Note: the PDK is modified. The flow below ran on IHP SG13G2 with a modified .lib file, in which the cells' delays, pin capacitances and power were randomly rescaled. The results are therefore not those of the original IHP SG13G2. The other PDK files (.lef, .gds, wire RC) are unchanged.

===== config.mk =====
export PLATFORM = ihp-sg13g2
export DESIGN_NAME = rom_loader_responder
export DESIGN_NICKNAME = d
export VERILOG_FILES = /design/src/rtl/rom_loader_pkg.sv /design/src/rtl/rom_loader_responder.sv
export SDC_FILE = /design/constraint.sdc
export NUM_CORES = 1
export LEC_CHECK = 0
export ABC_AREA = 1
export BUFFER_PORTS_ARGS = -buffer_cell sg13g2_buf_2
export CAP_MARGIN = 25
export CORE_ASPECT_RATIO = 0.7
export CORE_MARGIN = 25
export CORE_UTILIZATION = 57
export CTS_BUF_LIST = sg13g2_buf_16
export DETAILED_ROUTE_END_ITERATION = 12
export GPL_TIMING_DRIVEN = 0
export LIB_FILES = /design/modified/sg13g2_stdcell_typ_1p20V_25C.lib
export MAX_ROUTING_LAYER = Metal4
export PLACE_DENSITY_LB_ADDON = 0.1
export SLEW_MARGIN = 20
export SYNTH_ARGS = -nofsm -noshare
export SYNTH_HDL_FRONTEND = slang
export SYNTH_SLANG_ARGS = --single-unit
export TNS_END_PERCENT = 10

===== constraint.sdc =====
create_clock -name clk -period 2.2 [get_ports clk]
set_input_delay 0.44 -clock clk [delete_from_list [all_inputs] [get_ports clk]]
set_output_delay 0.44 -clock clk [all_outputs]
set_load 0.005 [all_outputs]

===== src/rtl/rom_loader_pkg.sv =====
// Shared definitions for the ROM-loader handshake.
// Used by both the loader driver and the responder.
package rom_loader_pkg;

    localparam int DEF_DATA_WIDTH = 16;
    localparam int DEF_ROM_DEPTH  = 32768;

    typedef enum logic [1:0] {
        ST_IDLE,
        ST_WRITE,
        ST_ACK
    } state_t;

endpackage


===== src/rtl/rom_loader_responder.sv =====
// Receiving end of the ROM-loader handshake: captures words,
// writes them sequentially into the Hack ROM, holds the CPU.
module rom_loader_responder
    import rom_loader_pkg::*;
#(
    parameter int DATA_WIDTH = DEF_DATA_WIDTH,
    parameter int ROM_DEPTH  = DEF_ROM_DEPTH,
    parameter int ADDR_WIDTH = $clog2(ROM_DEPTH)
) (
    input  logic                  clk,
    input  logic                  reset,
    input  logic                  rom_loader_reset,
    input  logic                  rom_loader_load,
    input  logic [DATA_WIDTH-1:0] rom_loader_data,
    output logic                  rom_loader_load_received,
    output logic                  rom_loader_ack,
    output logic                  rom_we,
    output logic [ADDR_WIDTH-1:0] rom_addr,
    output logic [DATA_WIDTH-1:0] rom_wdata,
    input  logic                  rom_ready,
    output logic [ADDR_WIDTH:0]   loaded_words,
    output logic                  overflow,
    output logic                  cpu_hold
);

    // The address keeps one spare bit so it can reach ROM_DEPTH,
    // which marks every later word as dropped without wrapping.
    localparam logic [ADDR_WIDTH:0] LP_DEPTH = (ADDR_WIDTH+1)'(ROM_DEPTH);
    localparam logic [ADDR_WIDTH:0] LP_ONE   = {{ADDR_WIDTH{1'b0}}, 1'b1};

    state_t                r_state;
    logic [ADDR_WIDTH:0]   r_addr;
    logic [ADDR_WIDTH:0]   r_loaded_words;
    logic [DATA_WIDTH-1:0] r_wdata;
    logic                  r_load_received;
    logic                  r_ack;
    logic                  r_rom_we;
    logic                  r_overflow;
    logic                  r_cpu_hold;
    logic                  r_drop;

    logic                  w_room;

    // A word fits while the next address is still inside the ROM.
    always_comb begin
        w_room = (r_addr < LP_DEPTH);
    end

    // Handshake FSM with registered outputs and address/count tracking.
    always_ff @(posedge clk) begin
        if (reset) begin
            r_state         <= ST_IDLE;
            r_addr          <= '0;
            r_loaded_words  <= '0;
            r_wdata         <= '0;
            r_load_received <= 1'b0;
            r_ack           <= 1'b0;
            r_rom_we        <= 1'b0;
            r_overflow      <= 1'b0;
            r_cpu_hold      <= 1'b0;
            r_drop          <= 1'b0;
        end else if (rom_loader_reset) begin
            // Restart aborts any write in flight; no ack follows.
            r_state         <= ST_IDLE;
            r_addr          <= '0;
            r_loaded_words  <= '0;
            r_load_received <= 1'b0;
            r_ack           <= 1'b0;
            r_rom_we        <= 1'b0;
            r_overflow      <= 1'b0;
            r_cpu_hold      <= 1'b1;
            r_drop          <= 1'b0;
        end else begin
            r_load_received <= 1'b0;
            r_ack           <= 1'b0;
            case (r_state)
                ST_IDLE: begin
                    if (rom_loader_load) begin
                        r_wdata         <= rom_loader_data;
                        r_load_received <= 1'b1;
                        if (w_room) begin
                            r_rom_we <= 1'b1;
                            r_drop   <= 1'b0;
                            r_state  <= ST_WRITE;
                        end else begin
                            // Dropped word: ack while in ACK, no write.
                            r_overflow <= 1'b1;
                            r_drop     <= 1'b1;
                            r_ack      <= 1'b1;
                            r_state    <= ST_ACK;
                        end
                    end else if (r_cpu_hold && (r_loaded_words != '0)) begin
                        r_cpu_hold <= 1'b0;
                    end
                end
                ST_WRITE: begin
                    if (rom_ready) begin
                        r_rom_we <= 1'b0;
                        r_ack    <= 1'b1;
                        r_state  <= ST_ACK;
                    end
                end
                ST_ACK: begin
                    r_state <= ST_IDLE;
                    if (!r_drop) begin
                        r_addr         <= r_addr + LP_ONE;
                        r_loaded_words <= r_loaded_words + LP_ONE;
                    end
                end
                default: begin
                    r_state <= ST_IDLE;
                end
            endcase
        end
    end

    assign rom_loader_load_received = r_load_received;
    assign rom_loader_ack           = r_ack;
    assign rom_we                   = r_rom_we;
    assign rom_addr                 = r_addr[ADDR_WIDTH-1:0];
    assign rom_wdata                = r_wdata;
    assign loaded_words             = r_loaded_words;
    assign overflow                 = r_overflow;
    assign cpu_hold                 = r_cpu_hold;

endmodule


===== ihp-sg13g2_excerpts/config.mk =====
# Some lines of ihp-sg13g2/config.mk
# The design's config.mk overrides what is set with ?=.
export DONT_USE_CELLS += \
sg13g2_lgcp_1 \
sg13g2_sighold \
sg13g2_slgcp_1 \
sg13g2_dfrbp_2
export IO_PLACER_V ?= Metal2
export IO_PLACER_H ?= Metal3
export MIN_ROUTING_LAYER    ?= Metal2
export MAX_ROUTING_LAYER    ?= Metal5

===== ihp-sg13g2_excerpts/tech.lef =====
# Some lines of ihp-sg13g2/lef/sg13g2_tech.lef
LAYER Metal2
  TYPE ROUTING ;
  DIRECTION VERTICAL ;
  PITCH 0.48 ;
  WIDTH 0.20 ;
END Metal2
LAYER Metal3
  TYPE ROUTING ;
  DIRECTION HORIZONTAL ;
  PITCH 0.42 ;
  WIDTH 0.20 ;
END Metal3
LAYER Metal4
  TYPE ROUTING ;
  DIRECTION VERTICAL ;
  PITCH 0.48 ;
  WIDTH 0.20 ;
END Metal4
LAYER Metal5
  TYPE ROUTING ;
  DIRECTION HORIZONTAL ;
  PITCH 0.42 ;
  WIDTH 0.20 ;
END Metal5
# Some lines of ihp-sg13g2/lef/sg13g2_stdcell.lef
SITE CoreSite
  CLASS CORE ;
  SIZE 0.48 BY 3.78 ;
END CoreSite

===== ihp-sg13g2_excerpts/setRC.tcl =====
# Some lines of ihp-sg13g2/setRC.tcl
# Resistance in kohm and capacitance in pF, per um of wire. Final timing uses extracted values instead.
set_layer_rc -layer Metal2 -resistance 2.53519E-03 -capacitance 1.69121E-04
set_layer_rc -layer Metal3 -resistance 1.54329E-03 -capacitance 1.82832E-04
set_layer_rc -layer Metal4 -resistance 6.31424E-04 -capacitance 1.66454E-04
set_layer_rc -layer Metal5 -resistance 6.84051E-04 -capacitance 8.57431E-05
set_wire_rc -signal -resistance 2.07259E-03 -capacitance 1.73072E-04
set_wire_rc -clock -resistance 2.48603E-03 -capacitance 1.44812E-04

===== ihp-sg13g2_excerpts/modified/cells.lib =====
/* Modified .lib (not the original IHP SG13G2 values) */
/* Excerpt of the modified library that the flow read. Cells: for some kinds of gate, the type with
   the most instances after synthesis of the first run. Some cells of the worst setup path after
   layout of the first run are included. Some of that path's arcs have their delay table, with only
   the index points near the path's slews and loads. The other tables are samples, cut to their
   first index points. Everything else is left out. */
/* /design/modified/sg13g2_stdcell_typ_1p20V_25C.lib (modified) */
library (sg13g2_stdcell_typ_1p20V_25C) {
  delay_model : table_lookup;
  capacitive_load_unit (1,pf);
  leakage_power_unit : "1pW";
  time_unit : "1ns";
  voltage_unit : "1V";
  nom_voltage : 1.2;
  power_lut_template (POWER_7x7ds1) {
    variable_1 : input_transition_time;
    variable_2 : total_output_net_capacitance;
  }
  lu_table_template (TIMING_DELAY_7x7ds1) {
    variable_1 : input_net_transition;
    variable_2 : total_output_net_capacitance;
  }
  power_lut_template (passive_POWER_7x1ds1) {
    variable_1 : input_transition_time;
  }
  cell (sg13g2_a21oi_1) {
    area : 9.072;
    cell_leakage_power : 88.1473;
    pin (Y) {
      direction : "output";
      function : "!((A1*A2)+B1)";
      max_capacitance : 0.3;
      timing () {
        related_pin : "A1";
        timing_sense : negative_unate;
        timing_type : combinational;
        cell_rise (TIMING_DELAY_7x7ds1) {
          index_1 ("0.0186, 0.0966, 0.174");
          index_2 ("0.001, 0.0234, 0.039");
          values ( \
            "0.0487866, 0.185851, 0.279485", \
            "0.0755537, 0.219608, 0.313684", \
            "0.0902061, 0.24799, 0.343262" \
          );
        }
      }
    }
    pin (A1) {
      direction : "input";
      capacitance : 0.002381;
      rise_capacitance : 0.00235888;
      fall_capacitance : 0.00240312;
    }
    pin (A2) {
      direction : "input";
      capacitance : 0.0024091;
      rise_capacitance : 0.0024457;
      fall_capacitance : 0.0023725;
    }
    pin (B1) {
      direction : "input";
      capacitance : 0.00227385;
      rise_capacitance : 0.00232955;
      fall_capacitance : 0.00221815;
    }
  }
  cell (sg13g2_and2_1) {
    area : 9.072;
    cell_leakage_power : 56.4201;
    pin (X) {
      direction : "output";
      function : "(A*B)";
      max_capacitance : 0.3;
      timing () {
        related_pin : "A";
        timing_sense : positive_unate;
        timing_type : combinational;
        cell_rise (TIMING_DELAY_7x7ds1) {
          index_1 ("0.0186, 0.0966");
          index_2 ("0.001, 0.0234, 0.039");
          values ( \
            "0.0477342, 0.097259, 0.128725", \
            "0.0709108, 0.121136, 0.152548" \
          );
        }
      }
    }
    pin (A) {
      direction : "input";
      capacitance : 0.00254256;
      rise_capacitance : 0.00254437;
      fall_capacitance : 0.00254074;
    }
    pin (B) {
      direction : "input";
      capacitance : 0.00253612;
      rise_capacitance : 0.0025895;
      fall_capacitance : 0.00248274;
    }
  }
  cell (sg13g2_buf_1) {
    area : 7.2576;
    cell_leakage_power : 60.6744;
    pin (X) {
      direction : "output";
      function : "A";
      max_capacitance : 0.3;
      timing () {
        related_pin : "A";
        timing_sense : positive_unate;
        timing_type : combinational;
        cell_rise (TIMING_DELAY_7x7ds1) {
          index_1 ("0.0186, 0.0966, 0.174");
          index_2 ("0.001, 0.0234");
          values ( \
            "0.0442338, 0.10263", \
            "0.0738471, 0.132813", \
            "0.0923713, 0.151993" \
          );
        }
      }
    }
    pin (A) {
      direction : "input";
      capacitance : 0.00192388;
      rise_capacitance : 0.00194882;
      fall_capacitance : 0.00189894;
    }
  }
  cell (sg13g2_dfrbpq_1) {
    area : 48.9888;
    cell_leakage_power : 362.466;
    pin (Q) {
      direction : "output";
      function : "IQ";
      max_capacitance : 0.3;
      timing () {
        related_pin : "CLK";
        timing_sense : non_unate;
        timing_type : rising_edge;
        cell_rise (TIMING_DELAY_7x7ds1) {
          index_1 ("0.0186, 0.0966");
          index_2 ("0.001, 0.0234");
          values ( \
            "0.135991, 0.192754", \
            "0.168678, 0.225941" \
          );
        }
      }
    }
    pin (CLK) {
      direction : "input";
      capacitance : 0.00196647;
      rise_capacitance : 0.00210824;
      fall_capacitance : 0.00180108;
      internal_power () {
        rise_power (passive_POWER_7x1ds1) {
          index_1 ("0.0186, 0.0966, 0.174");
          values ( \
            "0.0159074, 0.0153511, 0.0153891" \
          );
        }
      }
    }
    pin (D) {
      direction : "input";
      capacitance : 0.00100793;
      rise_capacitance : 0.00100077;
      fall_capacitance : 0.0010151;
    }
    pin (RESET_B) {
      direction : "input";
      capacitance : 0.00361153;
      rise_capacitance : 0.00361858;
      fall_capacitance : 0.00360565;
    }
    ff (IQ,IQN) {
      clear : "RESET_B'";
      clocked_on : "CLK";
      next_state : "D";
    }
  }
  cell (sg13g2_inv_1) {
    area : 5.4432;
    cell_leakage_power : 51.0326;
    pin (Y) {
      direction : "output";
      function : "!(A)";
      max_capacitance : 0.3;
      internal_power () {
        related_pin : "A";
        rise_power (POWER_7x7ds1) {
          index_1 ("0.0186, 0.0966, 0.174");
          index_2 ("0.001, 0.0234, 0.039");
          values ( \
            "0.00230792, 0.00296785, 0.00295877", \
            "0.00230724, 0.00260049, 0.00271702", \
            "0.00258613, 0.00251583, 0.00258622" \
          );
        }
      }
    }
    pin (A) {
      direction : "input";
      capacitance : 0.00272408;
      rise_capacitance : 0.00277324;
      fall_capacitance : 0.00267492;
    }
  }
  cell (sg13g2_inv_4) {
    area : 10.8864;
    pin (Y) {
      direction : "output";
      function : "!(A)";
      max_capacitance : 1.2;
      timing () {
        related_pin : "A";
        timing_sense : negative_unate;
        timing_type : combinational;
        cell_fall (TIMING_DELAY_7x7ds1) {
          index_1 ("0.0186, 0.0966");
          index_2 ("0.001, 0.0936");
          values ( \
            "0.0148008, 0.065624", \
            "0.0291021, 0.107086" \
          );
        }
      }
    }
    pin (A) {
      direction : "input";
      capacitance : 0.01066;
      rise_capacitance : 0.0108512;
      fall_capacitance : 0.0104688;
    }
  }
  cell (sg13g2_nand2_1) {
    area : 7.2576;
    cell_leakage_power : 35.7481;
    pin (Y) {
      direction : "output";
      function : "!(A*B)";
      max_capacitance : 0.3;
    }
    pin (A) {
      direction : "input";
      capacitance : 0.0031168;
      rise_capacitance : 0.00316185;
      fall_capacitance : 0.00307176;
    }
    pin (B) {
      direction : "input";
      capacitance : 0.00321637;
      rise_capacitance : 0.00334371;
      fall_capacitance : 0.00308902;
    }
  }
  cell (sg13g2_nand3_1) {
    area : 9.072;
    pin (Y) {
      direction : "output";
      function : "!(A*B*C)";
      max_capacitance : 0.3;
      timing () {
        related_pin : "A";
        timing_sense : negative_unate;
        timing_type : combinational;
        cell_fall (TIMING_DELAY_7x7ds1) {
          index_1 ("0.0186, 0.0966");
          index_2 ("0.001, 0.0234");
          values ( \
            "0.0298721, 0.122565", \
            "0.047206, 0.147615" \
          );
        }
      }
    }
    pin (A) {
      direction : "input";
      capacitance : 0.00311015;
      rise_capacitance : 0.003149;
      fall_capacitance : 0.0030713;
    }
    pin (B) {
      direction : "input";
      capacitance : 0.00325025;
      rise_capacitance : 0.0033641;
      fall_capacitance : 0.0031364;
    }
    pin (C) {
      direction : "input";
      capacitance : 0.0032175;
      rise_capacitance : 0.00334827;
      fall_capacitance : 0.00308674;
    }
  }
  cell (sg13g2_nor2_1) {
    area : 7.2576;
    cell_leakage_power : 32.3402;
    pin (Y) {
      direction : "output";
      function : "!(A+B)";
      max_capacitance : 0.3;
      internal_power () {
        related_pin : "B";
        rise_power (POWER_7x7ds1) {
          index_1 ("0.0186, 0.0966, 0.174");
          index_2 ("0.001, 0.0234, 0.039");
          values ( \
            "0.00176056, 0.00208986, 0.00209184", \
            "0.00169482, 0.00189022, 0.00191822", \
            "0.00181627, 0.00187279, 0.0018878" \
          );
        }
      }
    }
    pin (A) {
      direction : "input";
      capacitance : 0.00301027;
      rise_capacitance : 0.00298206;
      fall_capacitance : 0.00303849;
    }
    pin (B) {
      direction : "input";
      capacitance : 0.00288987;
      rise_capacitance : 0.00296284;
      fall_capacitance : 0.00281689;
    }
  }
  cell (sg13g2_nor2b_2) {
    area : 12.7008;
    pin (Y) {
      direction : "output";
      function : "!(A+!B_N)";
      max_capacitance : 0.6;
      timing () {
        related_pin : "B_N";
        timing_sense : positive_unate;
        timing_type : combinational;
        cell_rise (TIMING_DELAY_7x7ds1) {
          index_1 ("0.0186, 0.0966");
          index_2 ("0.001, 0.0468");
          values ( \
            "0.0557757, 0.151927", \
            "0.0827746, 0.17901" \
          );
        }
      }
    }
    pin (A) {
      direction : "input";
      capacitance : 0.00561493;
      rise_capacitance : 0.0057697;
      fall_capacitance : 0.00546018;
    }
    pin (B_N) {
      direction : "input";
      capacitance : 0.00265367;
      rise_capacitance : 0.00269777;
      fall_capacitance : 0.00260956;
    }
  }
  cell (sg13g2_o21ai_1) {
    area : 9.072;
    cell_leakage_power : 108.91;
    pin (Y) {
      direction : "output";
      function : "!((A1+A2)*B1)";
      max_capacitance : 0.3;
      timing () {
        related_pin : "A1";
        timing_sense : negative_unate;
        timing_type : combinational;
        cell_rise (TIMING_DELAY_7x7ds1) {
          index_1 ("0.0186, 0.0966");
          index_2 ("0.001, 0.0234, 0.039");
          values ( \
            "0.0614942, 0.205737, 0.304505", \
            "0.0877204, 0.235549, 0.334578" \
          );
        }
      }
    }
    pin (A1) {
      direction : "input";
      capacitance : 0.00333783;
      rise_capacitance : 0.00342954;
      fall_capacitance : 0.00324613;
    }
    pin (A2) {
      direction : "input";
      capacitance : 0.00330719;
      rise_capacitance : 0.00349226;
      fall_capacitance : 0.00312212;
    }
    pin (B1) {
      direction : "input";
      capacitance : 0.00317753;
      rise_capacitance : 0.00326662;
      fall_capacitance : 0.00308844;
    }
  }
  cell (sg13g2_tiehi) {
    area : 7.2576;
    cell_leakage_power : 38.3236;
    pin (L_HI) {
      direction : "output";
      function : "1";
    }
  }
}

# results with the modified .lib
# --- Word-level counts from Yosys, hierarchy flattened ---
# Cells that the tools add are included.
# W data, S select, Z words.
totals:
  reg_bits: 56
  latch_bits: 0
  ramBits: 0
  rom_bits: 0
  elab_cells: 55
  memories: 0
op_classes:
  addsub: 2
  mul: 0
  div_mod_pow: 0
  n_lt_le_gt_ge: 1
  n_eq_ne: 6
  shifts: 0
  n_mux: 17
  bitwise_logic: 4
  n_reduce_logical: 15
op_table:
  columns: ["cell", "n"]
  rows:
  - ["$add A16 B1 Y16 const B", 2]
  - ["$lt A16 B16 Y1 const B", 1]
  - ["$reduce_bool A16 Y1", 1]
  - ["$mux W1", 11]
  - ["$reduce_and A3 Y1", 3]
  - ["$ne A2 B2 Y1 const B", 4]
  - ["$mux W2", 3]
  - ["$reduce_and A2 Y1", 3]
  - ["$reduce_bool A2 Y1", 3]
  - ["$not A1 Y1", 4]
  - ["$pmux W1 S2", 2]
  - ["$pmux W2 S2", 1]
  - ["$reduce_and A4 Y1", 1]
  - ["$reduce_or A3 Y1", 1]
  - ["$eq A2 B1 Y1 const B", 1]
  - ["$eq A2 B2 Y1 const B", 1]
  - ["$logic_not A2 Y1", 1]
  - ["$reduce_or A2 Y1", 1]
  - ["$logic_and A1 B1 Y1", 1]

# --- Depth between registers and ports, before layout ---
# Gate-level depths: netlist of the first run.
logic_depth:
  depth_word: 6
  depth_mapped: 11
  ltp_nobuf: 11

# --- Worst setup path before layout of the first run ---
# Ideal clock, no wire load.
synth_timing:
  path_kind: "flip-flop to flip-flop"
  start: "register r_state[1]"
  end: "register r_loaded_words[15] (netlist: loaded_words[15])"
  arrival_ns: 0.925
  required_time_ns: 2.100
  path_slack_ns: 1.175
  stages_incl_launch_ff: 12
  n_path_buf: 0
  synth_period_minus_slack_ns: 1.025
  path_cell_list: "dfrbpq_1 > inv_4 > nor3_2 > inv_2 > nor2_2 > nand3_1 > nor3_2 > nand4_1 > nor3_2 > nand2_2 > nand2b_2 > nor2b_2"
synth_via:
  elab_chain_cells: 2
synth_lines:
  columns: ["item", "line_no", "rtl"]
  rows:
  - ["start: declaration", "rom_loader_responder.sv:31", "state_t r_state;"]
  - ["start signal: assignment", "rom_loader_responder.sv:52", "r_state <= ST_IDLE;"]
  - ["start signal: assignment", "rom_loader_responder.sv:64", "r_state <= ST_IDLE;"]
  - ["start signal: assignment", "rom_loader_responder.sv:84", "r_state <= ST_WRITE;"]
  - ["$eq A2 B2 Y1", "rom_loader_responder.sv:76", "case (r_state)"]
  - ["$reduce_and A2 Y1 (no line)", null, null]
  - ["end signal: assignment", "rom_loader_responder.sv:107", "r_loaded_words <= r_loaded_words + LP_ONE;"]
  - ["end: declaration", "rom_loader_responder.sv:33", "logic [ADDR_WIDTH:0] r_loaded_words;"]
# Every way passes these cells.
# A chain may end at the register's enable or synchronous reset.

# --- Worst setup path in the final report of the first run ---
# Same ends and word-level chain as after synthesis.

# --- Cells and area after synthesis of the first run, for the excerpt's cell types ---
synth_cells_by_type:
  columns: ["cell_type", "n", "total_area_um2"]
  rows:
  - ["dfrbpq_1", 56, 2743.4]
  - ["nor2_1", 49, 355.6]
  - ["inv_1", 48, 261.3]
  - ["nand2_1", 23, 166.9]
  - ["buf_1", 22, 159.7]
  - ["a21oi_1", 20, 181.4]
  - ["o21ai_1", 19, 172.4]
  - ["nand3_1", 4, 36.3]
  - ["and2_1", 2, 18.1]
  - ["nor2b_2", 1, 12.7]
  - ["inv_4", 1, 10.9]
  - ["tiehi", 1, 7.3]
  - ["types not in the excerpt (11)", 53, 546.1]
  - ["total", 299, 4672.1]

# --- Cell delays on the worst setup path of the routed design of the first run ---
# Extracted parasitics: loads include the wires, and delays are computed at the effective capacitance, not at the whole load.
layout_launch:
  path_kind: "flip-flop to flip-flop"
  launch_clk_at_ns: 0.1336
layout_path_arcs:
  columns: ["cell_type", "arc", "edges", "wire_delay_in_ns", "input_slew_ns", "output_load_pF", "arc_delay_ns", "out_arrival_ns"]
  rows:
  - ["dfrbpq_1", "CLK->Q", "rise->rise", 0.0000, 0.0190, 0.0221, 0.1895, 0.3231]
  - ["inv_4", "A->Y", "rise->fall", 0.0002, 0.0843, 0.0121, 0.0356, 0.3590]
  - ["nor3_2", "C->Y", "fall->rise", 0.0000, 0.0234, 0.0272, 0.1180, 0.4770]
  - ["inv_2", "A->Y", "rise->fall", 0.0006, 0.1410, 0.0182, 0.0689, 0.5465]
  - ["nor2_2", "A->Y", "fall->rise", 0.0000, 0.0495, 0.0195, 0.0752, 0.6218]
  - ["nand3_1", "A->Y", "rise->fall", 0.0002, 0.0684, 0.0165, 0.1084, 0.7304]
  - ["nor3_2", "C->Y", "fall->rise", 0.0002, 0.1076, 0.0176, 0.1063, 0.8368]
  - ["nand4_1", "A->Y", "rise->fall", 0.0002, 0.1058, 0.0234, 0.1857, 1.0227]
  - ["nor3_2", "C->Y", "fall->rise", 0.0003, 0.1907, 0.0205, 0.1315, 1.1545]
  - ["nand2_2", "A->Y", "rise->fall", 0.0004, 0.1249, 0.0126, 0.0584, 1.2132]
  - ["nand2b_2", "B->Y", "fall->rise", 0.0001, 0.0436, 0.0039, 0.0210, 1.2343]
  - ["nor2b_2", "B_N->Y", "rise->rise", 0.0000, 0.0189, 0.0042, 0.0625, 1.2969]
layout_path_end:
  arrival_ns: 1.2969
  required_time_ns: 2.2348
  path_slack_ns: 0.9378

# results with the modified .lib
==> run_results.csv, run 1 <==
group,metric,value,unit
layout,drive_gt1_share,21.0,%
synthesis,ys_seq_area_share,58.7,%
timing,hold_violations,0,
floorplan,num_tap_cells,0,
clock_network,clock_latency,140,ps
synthesis,netlist_area,4670,µm²
timing,tns,0,ps
layout,stdcell_area,6180,µm²
critical_path,worst_path_largest_cell_delay,190,ps
clock_network,clkTransAtPathRegs,20,ps
critical_path,cp_data_required_time,2230,ps
critical_path,cp.arrival,1300,ps
global_routing,grt_pass1_wl,14.3,mm
critical_path,crit_type,"register to register",
timing,grt_setup_unrepaired,"false",
critical_path,crit_slowest_cell,"dfrbpq_1",
synthesis,synth_ff_type,"dfrbpq_1",
critical_path,cp-start-kind,"register",
place,hpwl,7.67,mm
global_routing,antenna_found_initial,0,
layout,fill_cells,335,
floorplan,fp.dieH,126,µm
clock_network,clockBufferDepth,2,
synthesis,syn_area_per_cell,15.6,µm²
floorplan,start_util,60.5,%
clock_network,cts_tree,"done",
detailed_routing,wl,9.25,mm
global_routing,overflow,0,
place,place.gp.congestion,0.623,
detailed_routing,wl_per_cell,20.9,µm
job,cap_violations,0,
power_and_ir_drop,power_density,493,nW/µm²
place,dpl-instance-area,5780,µm²
layout,seq_area,2740,µm²
detailed_routing,dr.pass1.iters,4,
timing,slew_viol_final,0,
timing,max_freq,792,MHz
critical_path,crit_path_frequent_cell,"nor3_2",
critical_path,worstPathMaxFanout,5,
timing,fin_crit_sh,57.4,%
clock_network,htree_levels,3,
clock_network,cts_setup_buffers,0,
floorplan,ios,73,
synthesis,yosys_warnings,1,
detailed_routing,first_iter_violations,122,
global_routing,grt_usage,9.02,%
clock_network,holdBufCountCts,0,
critical_path,regToRegSetupSlack,940,ps
power_and_ir_drop,p_int,0.00277,W
detailed_routing,viasPerCell,4.92,
detailed_routing,vias,2175,
layout,nets,465,
floorplan,die_area,19900,µm²
min_path,hold_path_class,"register to register",
timing,setup_violations,0,
critical_path,crit_chain,"inv_4, nor3_2, inv_2, nor2_2, nand3_1, nor3_2, nand4_1, nor3_2, nand2_2, nand2b_2, nor2b_2",
critical_path,end_kind,"register",
power_and_ir_drop,leakagePower,83.6,nW
synthesis,ys_ff_latch,56,
power_and_ir_drop,irDropWorstVdd,0.00392,V
place,port_buffers,72,
detailed_routing,final_antenna_net_count,0,
layout,multi_input_area,1480,µm²
layout,insertedDiodeCount,0,
clock_network,cts-root-buf,"buf_16",
floorplan,die_w,158,µm
power_and_ir_drop,pwr-share-comb,3.0,%
timing,drv_fanout,0,
floorplan,row_count,19,
power_and_ir_drop,switchingPower,0.000281,W
timing,worstMarginPinSlew,235,ps
timing,slew_headroom,90.6,%
floorplan,core-area,7720,µm²
detailed_routing,drcViolationCount,0,
power_and_ir_drop,switching_share,9.21,%
layout,final_common_cell,"buf_2",
power_and_ir_drop,p_clk_share,30.1,%
timing,fin_skew,1.94,ps
power_and_ir_drop,seq_power_share,66.9,%
global_routing,first_global_vias,2255,
layout,layout_common_cells,"72 x buf_2, 56 x dfrbpq_1, 56 x tiehi, 49 x nor2_1, 48 x inv_1",
status,run_status,"complete, no violations",
synthesis,synth_cells,299,
layout,area_growth,32.3,%
clock_network,ctsResizeCount,0,
global_routing,grt_max_degree,9,
clock_network,cts_inserted_buffers,9,
clock_network,clock-sinks,56,
synthesis,synthDistinctLibCells,23,
timing,min_period,1260,ps
per-layer routing:
metal   wire length [µm]  track usage, %  vias to the layer above  part of all wire (%)
Metal4               124           0.137                        0                   1.3
Metal3              4100            10.5                       32                    44
Metal1                 -               -                     1217                     -
Metal2              5020            16.0                      926                    54
Metal5                 0               -                        -                     0
flip-flops by register name, indices dropped and copies added (netlist names), 2 cells and up:
name and flops:
rom_wdata 16, loaded_words 16, r_addr 16, r_state 2
synth_stat cells, types with 4 or more instances:
| library cell | count | share of area [%] |
|---|---|---|
| dfrbpq_1 | 56 | 59 |
| nand2_1 | 23 | 3.6 |
| nor4_1 | 4 | 0.93 |
| nor2_1 | 49 | 7.6 |
| nand4_1 | 4 | 0.93 |
| a21oi_1 | 20 | 3.9 |
| nor2b_1 | 4 | 0.78 |
| nand3_1 | 4 | 0.78 |
| nor3_2 | 5 | 1.7 |
| buf_1 | 22 | 3.4 |
| nor3_1 | 28 | 5.4 |
| inv_1 | 48 | 5.6 |
| o21ai_1 | 19 | 3.7 |
stage by stage:
step                worst slack, ps  hold WS, ps  total power (W)  util (%)  cells
floorplan                      1170          230          0.00209         -    354
global placement               1010          231          0.00213      74.1    426
detailed placement              914          234          0.00214      74.8    433
CTS                             955          240          0.00306      80.1    442
global route                    800          256          0.00311      80.1    442
finish                          938          236          0.00305      80.1    442
critical path: cells and delay by family, from the launching register on:
family	cells	cell delay, ps
buffers and inverters	2	110
and+or+nand+nor	9	880
DFF	1	190
final cells by class:
| type | count | area share, % |
|---|---|---|
| Multi-Input combinational cell | 170 | 24.0 |
| Inverter | 50 | 4.52 |
| Clock buffer | 9 | 6.60 |
| Buffer | 22 | 2.58 |
| Sequential cell | 56 | 44.4 |
| Timing Repair Buffer | 79 | 11.4 |
| Tie cell | 56 | 6.57 |
path summary, 6_finish.rpt:
path,from,end,cells past startpoint
setup reg to reg,r_state[1],loaded_words[15],11
setup / recovery,r_state[1],loaded_words[15],11
hold / removal,overflow,overflow,2
hold reg to reg,overflow,overflow,2
kinds of logic (layout without fill, tap and decap cells):
logic type	count (synthesis)	count (layout)	synth area share, %
AOI/OAI and AO/OA	39	39	7.57
and+or+nand+nor	131	131	24.2
buffers and inverters	72	160	9.40
other	1	56	0.155
DFF	56	56	58.7
power groups by stage:
stage,logic [W],clock network (W),registers (W)
final,0.0000911,0.000919,0.00204
after global routing,0.000104,0.000965,0.00204
after CTS,0.0000910,0.000930,0.00204
after detailed placement,0.0000905,0,0.00205
after global placement,0.0000847,0,0.00205
after floorplan,0.0000413,0,0.00205
Power figures use the tool's default switching activity.
==> inputs of run 2 (changes only) <==
Settings changed: CORE_UTILIZATION 57 to 53.
Clock period 2.2 ns to 1.3 ns, I/O delays scaled along.
# results with the modified .lib
==> run 2 against run 1 <==
Net effect: total power grew 69%; sequential power grew 69%; global-route usage decreased by 0.73 points; worst setup slack got worse by 830 ps.
==> run_results.csv, run 2 (synthesis results as in run 1) <==
group,metric,value,unit
status,run_status,"complete, no violations",
power_and_ir_drop,leakagePower,110,nW
power_and_ir_drop,p_clk_share,30.1,%
clock_network,clock-sinks,56,
timing,drv_fanout,0,
timing,worstMarginPinSlew,299,ps
layout,multi_input_area,1480,µm²
detailed_routing,viasPerCell,4.93,
power_and_ir_drop,switchingPower,0.000474,W
place,port_buffers,72,
floorplan,num_tap_cells,0,
clock_network,cts_tree,"done",
detailed_routing,vias,2204,
global_routing,grt_max_degree,9,
critical_path,cp-endpoint,"loaded_words[15]",
timing,slew_headroom,88.1,%
clock_network,cts-root-buf,"buf_16",
detailed_routing,dr_wl_metal4,123,µm
detailed_routing,route.top_layer_used,"Metal4",
global_routing,first_global_vias,2237,
critical_path,worstPathMaxFanout,5,
power_and_ir_drop,power_density,829,nW/µm²
power_and_ir_drop,pwr-share-comb,3.1,%
detailed_routing,final_antenna_net_count,0,
place,place.gp.congestion,0.652,
layout,layout_common_cells,"73 x buf_2, 56 x dfrbpq_1, 56 x tiehi, 49 x nor2_1, 48 x inv_1",
clock_network,clkTransAtPathRegs,20,ps
timing,setup_violations,0,
layout,seq_area,2740,µm²
global_routing,grt_pass1_wl,13.8,mm
power_and_ir_drop,irDropWorstVdd,0.00830,V
place,hpwl,7.54,mm
min_path,hold_path_class,"input pin to register",
clock_network,clockBufferDepth,2,
power_and_ir_drop,seq_power_share,66.9,%
global_routing,grt_usage,8.29,%
job,cap_violations,0,
timing,tns,0,ps
critical_path,r2r_cells,12,
critical_path,path_buf_inv,3,
critical_path,crit_chain,"inv_4, nor3_2, inv_2, nor2_2, nand3_1, nor3_2, nand4_1, buf_2, nor3_2, nand2_2, nand2b_2, nor2b_2",
timing,fin_hold_ws,237,ps
critical_path,r2r-end,"loaded_words[15]",
floorplan,die_w,162,µm
critical_path,regToRegSetupSlack,110,ps
layout,insertedDiodeCount,0,
layout,stdcell_area,6220,µm²
detailed_routing,metal2Wirelength,5.05,mm
detailed_routing,dr.pass1.iters,4,
critical_path,crit_path_frequent_cell,"nor3_2",
clock_network,holdBufCountCts,0,
layout,drive_gt1_share,21.0,%
critical_path,cp_data_required_time,1330,ps
detailed_routing,wl,9.18,mm
clock_network,htree_levels,3,
critical_path,crit-reg2reg-launch,"r_state[1]",
critical_path,critPathLaunch,"r_state[1]",
place,dpl-instance-area,5780,µm²
detailed_routing,drcViolationCount,0,
floorplan,fp.dieH,129,µm
power_and_ir_drop,switching_share,9.20,%
detailed_routing,first_iter_violations,88,
timing,min_period,1190,ps
layout,fill_cells,396,
clock_network,cts_setup_buffers,0,
clock_network,ctsResizeCount,0,
floorplan,ios,73,
timing,max_freq,840,MHz
global_routing,overflow,0,
floorplan,core-area,8420,µm²
power_and_ir_drop,p_int,0.00468,W
clock_network,clock_latency,130,ps
layout,nets,470,
critical_path,crit_type,"register to register",
timing,slew_viol_final,0,
critical_path,cp_top_family,"simple AND/OR/NAND/NOR gates",
critical_path,worst_path_largest_cell_delay,190,ps
floorplan,die_area,20900,µm²
detailed_routing,wl_per_cell,20.5,µm
critical_path,crit_slowest_cell,"dfrbpq_1",
timing,fin_skew,1.55,ps
critical_path,cp.arrival,1220,ps
clock_network,cts_inserted_buffers,9,
layout,area_growth,33.2,%
timing,fin_crit_sh,91.5,%
floorplan,row_count,20,
detailed_routing,routed-wl-metal3,4.01,mm
layout,final_common_cell,"buf_2",
global_routing,antenna_found_initial,0,
timing,hold_violations,0,
floorplan,start_util,55.5,%
critical_path,cp-start-kind,"register",
critical_path,cp.depth,12,
critical_path,end_kind,"register",
-- run 2: changes by cell type in the layout (fill, tap and decap cells not counted), sizes merged --
cell  before  now
buf      110  115
-- run 2: final cells by class --
cell class              instances  area share (%)
inverters                      50            4.49
multi-input cells             170            23.8
plain buffers                  22            2.57
flip-flops and latches         56            44.1
repair buffers                 84            11.9
clock buffers                   9            6.56
tie cells                      56            6.53
-- run 2: how the worst min path moves through the flow --
| stage | from | end | slack (ps) | cells past startpoint |
|---|---|---|---|---|
| detailed placement | rom_wdata[11] | rom_wdata[11] | 240 | 2 |
| global placement | overflow | overflow | 230 | 2 |
| finish | reset | rom_loader_load_received | 240 | 2 |
| global route | reset | rom_loader_load_received | 230 | 2 |
| floorplan | r_addr[2] | r_addr[2] | 230 | 2 |
| CTS | reset | rom_loader_load_received | 230 | 2 |
-- run 2: through the flow --
step,instances,setup WS (ps),util [%],power (W)
2_1_floorplan,354,275,-,0.00354
3_3_place_gp,426,115,68.0,0.00361
3_5_place_dp,433,74.6,68.6,0.00363
4_1_cts,442,60.7,73.4,0.00518
5_1_grt,447,-6.51,73.9,0.00526
6_report,447,110,73.9,0.00516
-- run 2: routing by layer --
layer / GRT usage [%] / vias to the layer above
Metal5: - / -
Metal2: 14.5 / 949
Metal1: - / 1227
Metal4: 0.157 / 0
Metal3: 9.69 / 28
-- run 2: power groups by stage --
stage          Combinational [W]  Clock [W]  Sequential (W)
3_3_place_gp            0.000145          0         0.00347
5_1_grt                 0.000178    0.00163         0.00345
4_1_cts                 0.000156    0.00157         0.00345
6_report                0.000159    0.00155         0.00345
3_5_place_dp            0.000156          0         0.00347
2_1_floorplan          0.0000698          0         0.00347
==> inputs of run 3 (changes only) <==
Settings changed: CORE_MARGIN 25 to 20, REMOVE_ABC_BUFFERS from default to 1.
# results with the modified .lib
==> run 3 against run 2 <==
Net effect: utilization decreased by 2.1 points; combinational power decreased by 6%; critical path type unchanged; clock power about the same; flip-flop and latch count unchanged; via count decreased by 4.0%; sequential power about the same; worst setup slack improved by 1.7 ps; count of clock-buffer cells in the layout unchanged; cell area decreased by 2.4%; highest routed layer unchanged; largest cell class unchanged; global-route usage increased by 0.70 points.
==> run_results.csv, run 3 (synthesis results as in run 1) <==
group,metric,value,unit
status,run_status,"complete, no violations",
critical_path,critPathLaunch,"r_state[1]",
detailed_routing,vias,2115,
timing,grt_setup_unrepaired,"true",
power_and_ir_drop,irDropWorstVdd,0.0107,V
timing,worstMarginPinSlew,280,ps
timing,setup_ws,112,ps
global_routing,grt_pass1_wl,13.0,mm
timing,max_freq,842,MHz
timing,min_period,1190,ps
layout,area_growth,30.0,%
detailed_routing,viasPerCell,4.95,
global_routing,grt_max_degree,9,
floorplan,core-area,8460,µm²
min_path,hp-start,"reset",
global_routing,overflow,0,
floorplan,die_area,18000,µm²
critical_path,end_kind,"register",
critical_path,crit_type,"register to register",
layout,nets,450,
timing,fin_skew,4.29,ps
critical_path,cp-start-kind,"register",
detailed_routing,dr.pass1.iters,4,
job,cap_violations,0,
layout,fill_cells,403,
timing,fin_crit_sh,91.4,%
clock_network,clock-sinks,56,
place,port_buffers,72,
min_path,hold_path_class,"input pin to register",
detailed_routing,dr_wl_metal4,186,µm
clock_network,cts_tree,"done",
floorplan,ios,73,
timing,hold_violations,0,
critical_path,crit_slowest_cell,"dfrbpq_1",
timing,tns,0,ps
floorplan,fp.dieH,119,µm
critical_path,crit_chain,"inv_4, nor3_2, inv_2, nor2_2, nand3_1, nor3_2, nand4_1, buf_1, nor3_1, nor2_1, nor3_1",
floorplan,num_tap_cells,0,
power_and_ir_drop,power_density,848,nW/µm²
clock_network,clkTransAtPathRegs,20,ps
clock_network,clock_latency,140,ps
detailed_routing,drcViolationCount,0,
critical_path,worst_path_largest_cell_delay,180,ps
place,pre_cts_ws,67.8,ps
timing,setup_violations,0,
clock_network,clockBufferDepth,2,
layout,insertedDiodeCount,0,
power_and_ir_drop,leakagePower,117,nW
clock_network,cts-root-buf,"buf_16",
timing,drv_fanout,0,
timing,slew_viol_final,0,
detailed_routing,wl,8.33,mm
place,place.gp.congestion,0.634,
place,hpwl,6.75,mm
timing,fin_hold_ws,239,ps
detailed_routing,first_iter_violations,73,
clock_network,ctsResizeCount,0,
clock_network,htree_levels,3,
layout,final_core_utilization,71.8,%
global_routing,first_global_vias,2118,
critical_path,cp_data_required_time,1330,ps
detailed_routing,final_antenna_net_count,0,
clock_network,cts_inserted_buffers,9,
global_routing,antenna_found_initial,0,
layout,drive_gt1_share,21.8,%
detailed_routing,routed-wl-metal3,3.53,mm
power_and_ir_drop,fin_total_pwr,0.00515,W
global_routing,grt_usage,8.99,%
floorplan,die_w,152,µm
critical_path,worstPathMaxFanout,5,
detailed_routing,wl_per_cell,19.5,µm
detailed_routing,metal2Wirelength,4.62,mm
floorplan,start_util,55.3,%
critical_path,crit-reg2reg-launch,"r_state[1]",
critical_path,cp.arrival,1210,ps
layout,final_common_cell,"buf_2",
floorplan,row_count,20,
layout,layout_common_cells,"72 x buf_2, 56 x dfrbpq_1, 56 x tiehi, 49 x nor2_1, 48 x inv_1",
timing,slew_headroom,88.8,%
-- run 3: critical path, delay by kind of cell, from the launching register on --
family	cells	cell delay, ps
buffers and inverters	3	200
AND/OR/NAND/NOR	8	710
flip-flops	1	180
-- run 3: layout make-up --
| cell class | count | area [µm²] | share of cell area, % |
|---|---|---|---|
| flip-flops and latches | 56 | 2740 | 45.2 |
| multi-input cells | 170 | 1480 | 24.4 |
| tie cells | 56 | 406 | 6.69 |
| inverters | 50 | 279 | 4.60 |
| repair buffers | 86 | 755 | 12.4 |
| clock buffers | 9 | 408 | 6.72 |
-- run 3: metal layers --
layer | up-vias | part of all wire [%] | global-route usage [%]
Metal2 | 885 | 55 | 17.0
Metal3 | 51 | 42 | 9.72
Metal4 | 0 | 2.2 | 0
Metal1 | 1179 | - | -
Metal5 | - | 0 | -
-- run 3: per-stage QoR --
stage / std cells / instance area [µm²]
CTS: 425 / 6060
floorplan: 332 / 4910
global placement: 404 / 5560
finish: 427 / 6070
detailed placement: 416 / 5650
global route: 427 / 6070
-- run 3: what timing repair did --
item                       4_1_cts  5_1_grt
setup endpoints to repair        0        2
hold buffers                     0        0
setup buffers                    0        2
-- run 3: report_power, final --
group	switching, W	internal (W)
clock	0.000377	0.00118
combinational	0.0000797	0.0000696
sequential	0.0000116	0.00344
-- run 3: final timing paths --
check | slack (ps) | to | depth (start not counted)
hold reg to reg | 250 | rom_wdata[9] | 2
setup reg to reg | 110 | loaded_words[13] | 11
hold / removal | 240 | rom_loader_load_received | 2
setup / recovery | 110 | loaded_words[13] | 11
